--- src/rtl/ex_s2p.sv ---
// Serial-to-parallel frame receiver: hunts for a 4-bit preamble, then shifts in
// {rnw, addr, data, crc} and presents the decoded fields with CRC/fill checks.
module ex_s2p #(
  parameter logic [3:0] PREAMBLE  = 4'hA,
  parameter logic [7:0] RD_FILL   = 8'h5A,
  parameter int         ERR_CNT_W = 8
) (
  input  logic                 clk,
  input  logic                 rst,
  input  logic                 sdata,
  input  logic                 err_clr,
  output logic                 valid,
  output logic                 rnw,
  output logic [7:0]           addr,
  output logic [7:0]           data,
  output logic                 crc_err,
  output logic                 fill_err,
  output logic                 in_frame,
  output logic [ERR_CNT_W-1:0] err_cnt
);

  typedef enum logic {HUNT, RECV} state_t;

  state_t      state;
  state_t      state_next;
  logic [3:0]  window;
  logic [20:0] shreg;
  logic [4:0]  bit_cnt;
  logic [20:0] frame_next;
  logic        last_bit;
  logic        crc_bad;
  logic        err_evt;

  function automatic logic [3:0] crc_calc(input logic [16:0] d);
    logic [3:0] c;
    c[0] = ~(d[15] ^ d[11] ^ d[10] ^ d[9] ^ d[8] ^ d[6] ^ d[4] ^ d[3] ^ d[0]);
    c[1] = d[16] ^ d[15] ^ d[12] ^ d[8] ^ d[7] ^ d[6] ^ d[5] ^ d[3] ^ d[1] ^ d[0];
    c[2] = d[16] ^ d[13] ^ d[9] ^ d[8] ^ d[7] ^ d[6] ^ d[4] ^ d[2] ^ d[1];
    c[3] = ~(d[14] ^ d[10] ^ d[9] ^ d[8] ^ d[7] ^ d[5] ^ d[3] ^ d[2]);
    return c;
  endfunction

  // frame_next holds the complete 21-bit body on the edge that samples the last CRC bit
  assign frame_next = {shreg[19:0], sdata};
  assign last_bit   = (state == RECV) && (bit_cnt == 5'd20);
  assign crc_bad    = (frame_next[3:0] != crc_calc(frame_next[20:4]));
  assign err_evt    = last_bit && crc_bad;

  always_ff @(posedge clk or posedge rst) begin
    if (rst) state <= HUNT;
    else     state <= state_next;
  end

  always_comb begin
    state_next = state;
    case (state)
      HUNT: if ({window[2:0], sdata} == PREAMBLE) state_next = RECV;
      RECV: if (bit_cnt == 5'd20) state_next = HUNT;
      default: state_next = HUNT;
    endcase
  end

  always_ff @(posedge clk or posedge rst) begin
    if (rst) begin
      window   <= '0;
      shreg    <= '0;
      bit_cnt  <= '0;
      valid    <= 1'b0;
      rnw      <= 1'b0;
      addr     <= '0;
      data     <= '0;
      crc_err  <= 1'b0;
      fill_err <= 1'b0;
      in_frame <= 1'b0;
    end else begin
      valid    <= 1'b0;
      in_frame <= (state_next == RECV);
      if (state == HUNT) begin
        window  <= {window[2:0], sdata};
        bit_cnt <= '0;
      end else begin
        shreg   <= frame_next;
        bit_cnt <= bit_cnt + 5'd1;
        if (last_bit) begin
          valid    <= 1'b1;
          rnw      <= frame_next[20];
          addr     <= frame_next[19:12];
          data     <= frame_next[11:4];
          crc_err  <= crc_bad;
          fill_err <= frame_next[20] && (frame_next[11:4] != RD_FILL);
          window   <= '0;
        end
      end
    end
  end

  // A clear that lands on the same edge as a counted error leaves exactly that one error
  always_ff @(posedge clk or posedge rst) begin
    if (rst)
      err_cnt <= '0;
    else if (err_clr)
      err_cnt <= {{(ERR_CNT_W-1){1'b0}}, err_evt};
    else if (err_evt && (err_cnt != {ERR_CNT_W{1'b1}}))
      err_cnt <= err_cnt + ERR_CNT_W'(1);
  end

endmodule

--- config.mk ---
export PLATFORM = asap7
export DESIGN_NAME = ex_s2p
export DESIGN_NICKNAME = d
export VERILOG_FILES = /design/src/rtl/ex_s2p.sv
export SDC_FILE = /design/constraint.sdc
export NUM_CORES = 1
export LEC_CHECK = 0
export ABC_CLOCK_PERIOD_IN_PS = 240
export BUFFER_PORTS_ARGS = -buffer_cell BUFx4_ASAP7_75t_R
export CORE_UTILIZATION = 40
export CORNER = BC
export CTS_BUF_LIST = BUFx2_ASAP7_75t_R
export DETAILED_ROUTE_END_ITERATION = 16
export GPL_ROUTABILITY_DRIVEN = 0
export PLACE_DENSITY_LB_ADDON = 0.05
export SLEW_MARGIN = 20
export SYNTH_ARGS = -nofsm -noshare
export SYNTH_HDL_FRONTEND = slang
export SYNTH_SLANG_ARGS = --single-unit
--- constraint.sdc ---
# times in ps, capacitances in fF
create_clock -name clk -period 240 [get_ports clk]
set_input_delay 48 -clock clk [delete_from_list [all_inputs] [get_ports clk]]
set_output_delay 48 -clock clk [all_outputs]
set_load 3 [all_outputs]
--- asap7_excerpts/config.mk ---
# Excerpt of asap7/config.mk
# The design's config.mk overrides what is set with ?=.
export DONT_USE_CELLS          = *x1p*_ASAP7* *xp*_ASAP7*
export DONT_USE_CELLS          += SDF* ICG*
export IO_PLACER_H             ?= M4
export IO_PLACER_V             ?= M5
export PLACE_DENSITY ?= 0.60
export MIN_ROUTING_LAYER       ?= M2
export MIN_CLK_ROUTING_LAYER   ?= M4
export MAX_ROUTING_LAYER       ?= M7
--- asap7_excerpts/tech.lef ---
# Excerpt of asap7/lef/asap7_tech_1x_201209.lef
LAYER M2
  TYPE ROUTING ;
  DIRECTION HORIZONTAL ;
  WIDTH 0.018 ;
  PITCH 0.045 0.036 ;
END M2
LAYER M3
  TYPE ROUTING ;
  DIRECTION VERTICAL ;
  PITCH 0.036 ;
  WIDTH 0.018 ;
END M3
LAYER M4
  TYPE ROUTING ;
  DIRECTION HORIZONTAL ;
  PITCH 0.048 ;
  WIDTH 0.024 ;
END M4
LAYER M5
  TYPE ROUTING ;
  DIRECTION VERTICAL ;
  PITCH 0.048 ;
  WIDTH 0.024 ;
END M5
LAYER M6
  TYPE ROUTING ;
  DIRECTION HORIZONTAL ;
  PITCH 0.064 ;
  WIDTH 0.032 ;
END M6
LAYER M7
  TYPE ROUTING ;
  DIRECTION VERTICAL ;
  PITCH 0.064 ;
  WIDTH 0.032 ;
  TYPE ROUTING ;
  DIRECTION VERTICAL ;
END M7
# Excerpt of asap7/lef/asap7sc7p5t_28_R_1x_220121a.lef
SITE asap7sc7p5t
  CLASS CORE ;
  SIZE 0.054 BY 0.270 ;
END asap7sc7p5t
--- asap7_excerpts/setRC.tcl ---
# Excerpt of asap7/setRC.tcl
# Resistance in kohm and capacitance in fF, per um of wire. Final timing uses extracted values instead.
set_layer_rc -layer M2 -resistance 4.62311E-02 -capacitance 1.84542E-01
set_layer_rc -layer M3 -resistance 3.63251E-02 -capacitance 1.53955E-01
set_layer_rc -layer M4 -resistance 2.03083E-02 -capacitance 1.89434E-01
set_layer_rc -layer M5 -resistance 1.93005E-02 -capacitance 1.71593E-01
set_layer_rc -layer M6 -resistance 1.18619E-02 -capacitance 1.76146E-01
set_layer_rc -layer M7 -resistance 1.25311E-02 -capacitance 1.47030E-01
set_wire_rc -signal -resistance 3.23151E-02 -capacitance 1.73323E-01
set_wire_rc -clock -resistance 5.13971E-02 -capacitance 1.44549E-01
--- asap7_excerpts/cells.lib ---
/* Parts of the Liberty data used for synthesis and timing (excerpt, values as in the source).
   Cells: for some kinds of gate, the type with the most instances after synthesis. Some cells of
   the worst setup path after layout are included. Delay tables are given for some arcs of that
   path, cut to the rows and columns near its slews and loads. Of an arc's conditions, only those
   that set its delay on the path are kept. Further tables are examples, with their first few index
   points only. Units and nominal conditions, the same in each file, are given once. Everything else
   is left out. */
/* asap7/lib/NLDM/asap7sc7p5t_AO_RVT_FF_nldm_211120.lib.gz */
library (asap7sc7p5t_AO_RVT_FF_nldm_211120) {
  delay_model : table_lookup;
  capacitive_load_unit (1,ff);
  leakage_power_unit : "1pW";
  time_unit : "1ps";
  voltage_unit : "1V";
  nom_temperature : 0;
  nom_voltage : 0.77;
  operating_conditions (PVT_0P77V_0C) {
    process : 1;
    temperature : 0;
    voltage : 0.77;
  }
  lu_table_template (delay_template_7x7_x1) {
    variable_1 : input_net_transition;
    variable_2 : total_output_net_capacitance;
  }
  cell (AO211x2_ASAP7_75t_R) {
    area : 0.23328;
    pin (Y) {
      direction : output;
      function : "(A1 * A2) + (B) + (C)";
      max_capacitance : 92.16;
      timing () {
        related_pin : "A2";
        timing_sense : positive_unate;
        timing_type : combinational;
        cell_fall (delay_template_7x7_x1) {
          index_1 ("5, 10, 20, 40");
          index_2 ("2.88, 5.76, 11.52");
          values ( \
            "19.6732, 23.7975, 31.0378", \
            "20.7187, 24.8494, 32.1012", \
            "22.4503, 26.5844, 33.8389", \
            "25.0098, 29.222, 36.5509" \
          );
        }
      }
    }
    pin (A1) {
      direction : input;
      capacitance : 0.99904;
    }
    pin (A2) {
      direction : input;
      capacitance : 0.946684;
    }
    pin (B) {
      direction : input;
      capacitance : 0.903784;
    }
    pin (C) {
      direction : input;
      capacitance : 0.944065;
    }
  }
}
/* asap7/lib/NLDM/asap7sc7p5t_INVBUF_RVT_FF_nldm_220122.lib.gz */
library (asap7sc7p5t_INVBUF_RVT_FF_nldm_211120) {
  cell (INVx1_ASAP7_75t_R) {
    area : 0.04374;
    leakage_power () {
      value : 32.6162;
    }
    pin (Y) {
      direction : output;
      function : "!A";
      max_capacitance : 46.08;
    }
    pin (A) {
      direction : input;
      capacitance : 0.683716;
    }
  }
}
/* asap7/lib/NLDM/asap7sc7p5t_SIMPLE_RVT_FF_nldm_211120.lib.gz */
library (asap7sc7p5t_SIMPLE_RVT_FF_nldm_250407) {
  lu_table_template (delay_template_7x7) {
    variable_1 : input_net_transition;
    variable_2 : total_output_net_capacitance;
  }
  power_lut_template (power_template_7x7) {
    variable_1 : input_transition_time;
    variable_2 : total_output_net_capacitance;
  }
  cell (AND3x2_ASAP7_75t_R) {
    area : 0.10206;
    pin (Y) {
      direction : output;
      function : "(A * B * C)";
      max_capacitance : 92.16;
      timing () {
        related_pin : "B";
        timing_sense : positive_unate;
        timing_type : combinational;
        cell_rise (delay_template_7x7) {
          index_1 ("10, 20");
          index_2 ("1.44, 2.88");
          values ( \
            "21.4611, 24.3906", \
            "23.4622, 26.3911" \
          );
        }
      }
    }
    pin (A) {
      direction : input;
      capacitance : 0.654126;
    }
    pin (B) {
      direction : input;
      capacitance : 0.612335;
    }
    pin (C) {
      direction : input;
      capacitance : 0.645518;
    }
  }
  cell (NAND2x1_ASAP7_75t_R) {
    area : 0.08748;
    cell_leakage_power : 73.0228;
    leakage_power () {
      value : 73.0228;
    }
    pin (Y) {
      direction : output;
      function : "(!A) + (!B)";
      max_capacitance : 46.08;
      timing () {
        related_pin : "A";
        timing_sense : negative_unate;
        timing_type : combinational;
        cell_rise (delay_template_7x7) {
          index_1 ("20, 40");
          index_2 ("0.72, 1.44");
          values ( \
            "12.2943, 14.6909", \
            "16.4925, 19.5726" \
          );
        }
      }
      internal_power () {
        related_pin : "B";
        rise_power (power_template_7x7) {
          index_1 ("5, 10");
          index_2 ("0.72, 1.44, 2.88");
          values ( \
            "0.258992, 0.283162, 0.305277", \
            "0.236216, 0.257186, 0.281577" \
          );
        }
      }
    }
    pin (A) {
      direction : input;
      capacitance : 1.07898;
    }
    pin (B) {
      direction : input;
      capacitance : 1.08055;
    }
  }
  cell (OR3x1_ASAP7_75t_R) {
    area : 0.08748;
    pin (Y) {
      direction : output;
      function : "(A) + (B) + (C)";
      max_capacitance : 46.08;
      timing () {
        related_pin : "C";
        timing_sense : positive_unate;
        timing_type : combinational;
        cell_fall (delay_template_7x7) {
          index_1 ("5, 10, 20");
          index_2 ("1.44, 2.88");
          values ( \
            "22.3152, 26.5745", \
            "23.1986, 27.4568", \
            "24.8895, 29.1497" \
          );
        }
      }
    }
    pin (A) {
      direction : input;
      capacitance : 0.653695;
    }
    pin (B) {
      direction : input;
      capacitance : 0.613187;
    }
    pin (C) {
      direction : input;
      capacitance : 0.646268;
    }
  }
  cell (XNOR2x1_ASAP7_75t_R) {
    area : 0.17496;
    pin (Y) {
      direction : output;
      function : "(A * B) + (!A * !B)";
      max_capacitance : 46.08;
      timing () {
        related_pin : "A";
        timing_sense : positive_unate;
        timing_type : combinational;
        when : "B";
        cell_fall (delay_template_7x7) {
          index_1 ("20, 40");
          index_2 ("1.44, 2.88");
          values ( \
            "18.868, 21.9076", \
            "22.8167, 25.9073" \
          );
        }
      }
      timing () {
        related_pin : "B";
        timing_sense : positive_unate;
        timing_type : combinational;
        when : "A";
        cell_fall (delay_template_7x7) {
          index_1 ("10, 20, 40, 80");
          index_2 ("1.44, 2.88, 5.76, 11.52");
          values ( \
            "16.2106, 19.374, 25.3237, 36.9455", \
            "19.1772, 22.3421, 28.3124, 39.9252", \
            "23.4853, 26.6843, 32.6886, 44.311", \
            "29.4802, 32.7527, 38.7506, 50.395" \
          );
        }
      }
    }
    pin (A) {
      direction : input;
      capacitance : 1.68122;
    }
    pin (B) {
      direction : input;
      capacitance : 1.69924;
    }
  }
}
/* asap7/lib/NLDM/asap7sc7p5t_SEQ_RVT_FF_nldm_220123.lib */
library (asap7sc7p5t_SEQ_RVT_FF_nldm_220123) {
  lu_table_template (delay_template_7x7) {
    variable_1 : input_net_transition;
    variable_2 : total_output_net_capacitance;
  }
  power_lut_template (passive_power_template_7x1) {
    variable_1 : input_transition_time;
  }
  cell (DFFASRHQNx1_ASAP7_75t_R) {
    area : 0.37908;
    leakage_power () {
      value : 190.671;
    }
    pin (QN) {
      direction : output;
      function : "IQN";
      max_capacitance : 46.08;
      timing () {
        related_pin : "CLK";
        timing_sense : non_unate;
        timing_type : rising_edge;
        cell_fall (delay_template_7x7) {
          index_1 ("20, 40");
          index_2 ("2.88, 5.76, 11.52");
          values ( \
            "51.0991, 60.73, 76.2625", \
            "55.2367, 64.8754, 80.4174" \
          );
        }
      }
    }
    pin (CLK) {
      direction : input;
      capacitance : 0.503152;
      internal_power () {
        when : "(!D * !RESETN * !SETN * !QN)";
        rise_power (passive_power_template_7x1) {
          index_1 ("5, 10");
          values ( \
            "0.3345, 0.32966" \
          );
        }
      }
    }
    pin (D) {
      direction : input;
      capacitance : 0.623429;
    }
    pin (RESETN) {
      direction : input;
      capacitance : 0.802909;
    }
    pin (SETN) {
      direction : input;
      capacitance : 1.16446;
    }
    ff (IQN,IQNN) {
      clear : "!SETN";
      clocked_on : "CLK";
      next_state : "!D";
      preset : "!RESETN";
    }
  }
}
* Cells and area after synthesis, for the excerpt's cell types
Instances and area:
- DFFASRHQNx1 | number 57, area 21.608 um^2
- INVx1 | number 39, area 1.706 um^2
- NAND2x1 | number 29, area 2.537 um^2
- XNOR2x1 | number 17, area 2.974 um^2
- OR3x1 | number 12, area 1.050 um^2
- AND3x2 | number 7, area 0.714 um^2
- AO211x2 | number 1, area 0.233 um^2
- types not in the excerpt (26) | number 110, area 12.116 um^2
- all cells | number 272, area 42.938 um^2

* Cell delays on the worst setup path of the routed design
Loads are pin plus wire capacitance. Wire resistance can move a delay away from a plain table lookup.
Launch: path type register to register, clock arrival at the launching flip-flop 44.2 ps
Arc by arc:
- DFFASRHQNx1 | timing arc CLK to QN, transitions rise to fall, wire delay to the input 0.0 ps, input slew 21.7 ps, output load 4.40 fF, cell delay 56.4 ps, arrival at the output 100.6 ps
- XNOR2x1 | timing arc B to Y, transitions fall to fall, wire delay to the input 0.3 ps, input slew 35.9 ps, output load 1.75 fF, cell delay 23.3 ps, arrival at the output 124.1 ps
- XNOR2x1 | timing arc B to Y, transitions fall to fall, wire delay to the input 0.1 ps, input slew 16.5 ps, output load 3.62 fF, cell delay 22.6 ps, arrival at the output 146.9 ps
- XNOR2x1 | timing arc A to Y, transitions fall to fall, wire delay to the input 0.5 ps, input slew 22.5 ps, output load 2.07 fF, cell delay 20.7 ps, arrival at the output 168.0 ps
- OR3x1 | timing arc C to Y, transitions fall to fall, wire delay to the input 0.1 ps, input slew 15.9 ps, output load 2.67 fF, cell delay 27.6 ps, arrival at the output 195.8 ps
- AO211x2 | timing arc A2 to Y, transitions fall to fall, wire delay to the input 0.3 ps, input slew 18.6 ps, output load 9.64 fF, cell delay 30.1 ps, arrival at the output 226.2 ps
- NAND2x1 | timing arc A to Y, transitions fall to rise, wire delay to the input 2.1 ps, input slew 30.9 ps, output load 0.70 fF, cell delay 14.5 ps, arrival at the output 242.7 ps
- AND3x2 | timing arc B to Y, transitions rise to rise, wire delay to the input 0.1 ps, input slew 14.7 ps, output load 0.67 fF, cell delay 20.8 ps, arrival at the output 263.6 ps
At the end point: arrival 263.7 ps, data required time 270.4 ps, setup slack 6.7 ps

==> flow_summary.yaml <==
finish:
  drive_above_1_share: 0.362
  diodes: 0
  layout_common_cells: "57 x DFFASRHQNx1, 57 x TIEHIx1, 39 x INVx1"
  syn2layout_area_growth_pct: 24.1
  layout.nets: 390
cts:
  clockBufferDepth: 2
  cts_sinks: 57
  cts.clk_slew.worst_paths_ps: 22
  insertion_delay_ps: 45
  htree_levels: 3
  numCtsBuffers: 9
  clock_tree.root_cell: "BUFx2"
  cts_resized: 0
  cts_tree: "done"
  cts_setup_buffers: 0
worst_setup_path:
  crit_path_end_kind: "flip-flop"
  path_class: "flip-flop to flip-flop"
  worstPathRequired_ps: 270
  cp.arrival_ps: 264
  critPathMaxFanout: 7
  start_kind: "flip-flop"
worst_hold_path:
  hold_class: "primary input to flip-flop"
job:
  cap_violations: 0
timing:
  drv_slew: 0
  clock_skew_ps: 3.88
  rsz0062_at_grt: "no"
  timing.hold.ws_ps: 12.3
  finalCritPeriodShare: 0.972
  worstMarginPinSlew_ps: 140
  setup-violations-final: 0
  finalHoldViolCount: 0
  max-slew-margin-rel: 0.564
  fin_crit_ps: 233
  max_freq_mhz: 4290
yosys:
  synth_cells: 272
  ys_types: 33
  synth-seq-cells: 57
  synth_area_per_cell_um2: 0.158
  ys_seq_area_frac: 0.503
  syn_area_um2: 42.9
  ys_warn_count: 1
pwr:
  switching_share: 0.422
  net-switching-power_w: 0.000665
  p_leak_nw: 28.2
  p_clk_frac: 0.122
  vdd_drop_max_mv: 6.97
  internal_power_w: 0.000913
  power_frac_comb: 0.575
  pwr-share-seq: 0.303
  power.density_mw_per_mm2: 29600
  totalPowerFinal_w: 0.00158
floorplan:
  top_level_ports: 33
  dieArea_um2: 153
  fp.dieH_um: 12.4
  core_area_um2: 106
  die_x_um: 12.4
  rows: 38
  initial_core_util: 0.406
routing:
  drtIter0Drc: 64
  avgRoutedWirePerCell_um: 1.62
  vias: 2711
  drtPass1Iterations: 2
  drcViolationCount: 0
  postRouteAntennaNets: 0
  routed_wl_um: 755
  vias_per_cell: 5.82
global_routing:
  gr-total-overflow: 0
  grt_pass1_wl_um: 1220
  grt_start_max_net_pins: 58
  grt_use_total: 0.0642
  grt_pass1_vias: 2543
run_status:
  status: "finished, final reports clean"
placement:
  port_buffers: 32
  place_hpwl_um: 531
per-layer routing:
metal / wire, µm / vias to the layer above / global-route usage / part of all wire
M7: 0 / - / 0 / 0
M6: 0 / 0 / 0 / 0
M5: 31 / 0 / 0.0310 / 0.041
M4: 46 / 29 / 0.0182 / 0.061
M3: 350 / 115 / 0.118 / 0.46
M2: 326 / 1555 / 0.152 / 0.43
M1: - / 1012 / - / -
synthesized netlist by cell type, drive strengths merged:
cell,n,share of area
DFFASRHQN,57,0.50
INV,40,0.041
NAND2,30,0.062
OA21,27,0.064
XNOR2,26,0.10
AND2,13,0.026
BUF,12,0.029
OR3,12,0.024
AOI21,11,0.030
AND3,10,0.023
AO21,7,0.014
OAI21,4,0.011
AND4,3,0.0078
NOR2,3,0.0061
OAI22,3,0.010
AND5,2,0.0054
NAND3,2,0.011
OR2,2,0.0041
OR4,2,0.0048
XOR2,2,0.0075
AO211,1,0.0054
OA211,1,0.0027
OR5,1,0.0027
TIEHI,1,0.0010
power by group through the flow:
stage / clock network [W] / logic, W / registers (W)
floorplan: 0 / 0.000769 / 0.000499
global placement: 0 / 0.000856 / 0.000489
detailed placement: 0 / 0.000858 / 0.000489
CTS: 0.000198 / 0.000861 / 0.000480
global route: 0.000209 / 0.000944 / 0.000484
finish: 0.000192 / 0.000907 / 0.000479
path summary, 6_finish.rpt:
path | from | endpoint | slack (ps) | cells past startpoint
max in group asynchronous | rst | shreg[17]$_DFFE_PP0P_ | 169 | 3
setup / recovery | shreg[11]$_DFFE_PP0P_ | err_cnt[3]$_DFFE_PP0P_ | 7 | 7
setup reg to reg | shreg[11]$_DFFE_PP0P_ | err_cnt[3]$_DFFE_PP0P_ | 7 | 7
min in group asynchronous | rst | addr[2]$_DFFE_PP0P_ | 22 | 3
hold reg to reg | fill_err$_DFFE_PP0P_ | fill_err$_DFFE_PP0P_ | 38 | 1
hold / removal | err_clr | err_cnt[7]$_DFFE_PP0P_ | 12 | 2
kinds of logic (layout without fill, tap and decap cells):
kind of cell	Yosys count	in the layout	synth area share
xor+xnor	28	28	0.110
flops	57	57	0.503
simple gates	80	80	0.178
buf+inv	52	113	0.0703
compound gates	54	55	0.138
other cells	1	57	0.00102
stage by stage:
| stage | cells | area (µm²) | TNS, ps | utilization | setup slack, ps |
|---|---|---|---|---|---|
| after floorplan | 328 | 45.4 | 0 | - | 8.44 |
| after global placement | 450 | 52.0 | -0.654 | 0.491 | -0.654 |
| after detailed placement | 450 | 52.0 | -3.28 | 0.491 | -1.91 |
| after CTS | 465 | 53.0 | 0 | 0.501 | 0.838 |
| after global routing | 466 | 53.3 | 0 | 0.503 | 1.22 |
| final | 466 | 53.3 | 0 | 0.503 | 6.70 |
timing repair:
item                                   4_1_cts  5_1_grt
hold buffers                                 0        0
endpoints found under the hold margin        0        0
setup endpoints to repair                    0        6
area by class of cell:
| cell class | instances | area (µm²) |
|---|---|---|
| fillers | 575 | 52.5 |
| flip-flops and latches | 57 | 21.6 |
| multi-input cells | 163 | 18.5 |
| repair buffers | 58 | 5.66 |
| tie cells | 57 | 2.49 |
| well taps | 76 | 2.22 |
| inverters | 40 | 1.76 |
| clock buffers | 10 | 0.729 |
| clock inverters | 5 | 0.306 |
sequential cells by signal, indices dropped and copies added, names as in the netlist:
signal	count
shreg	20
addr	8
data	8
err_cnt	8
bit_cnt	5
window	3
crc_err	1
fill_err	1
in_frame	1
rnw	1
valid	1
worst max-delay path, stage by stage, from the launching register on:
cell and delay (ps):
DFFASRHQNx1 56, XNOR2x1 23, XNOR2x1 23, XNOR2x1 21, OR3x1 28, AO211x2 30, NAND2x1 14, AND3x2 21
Power figures use the tool's default switching activity.
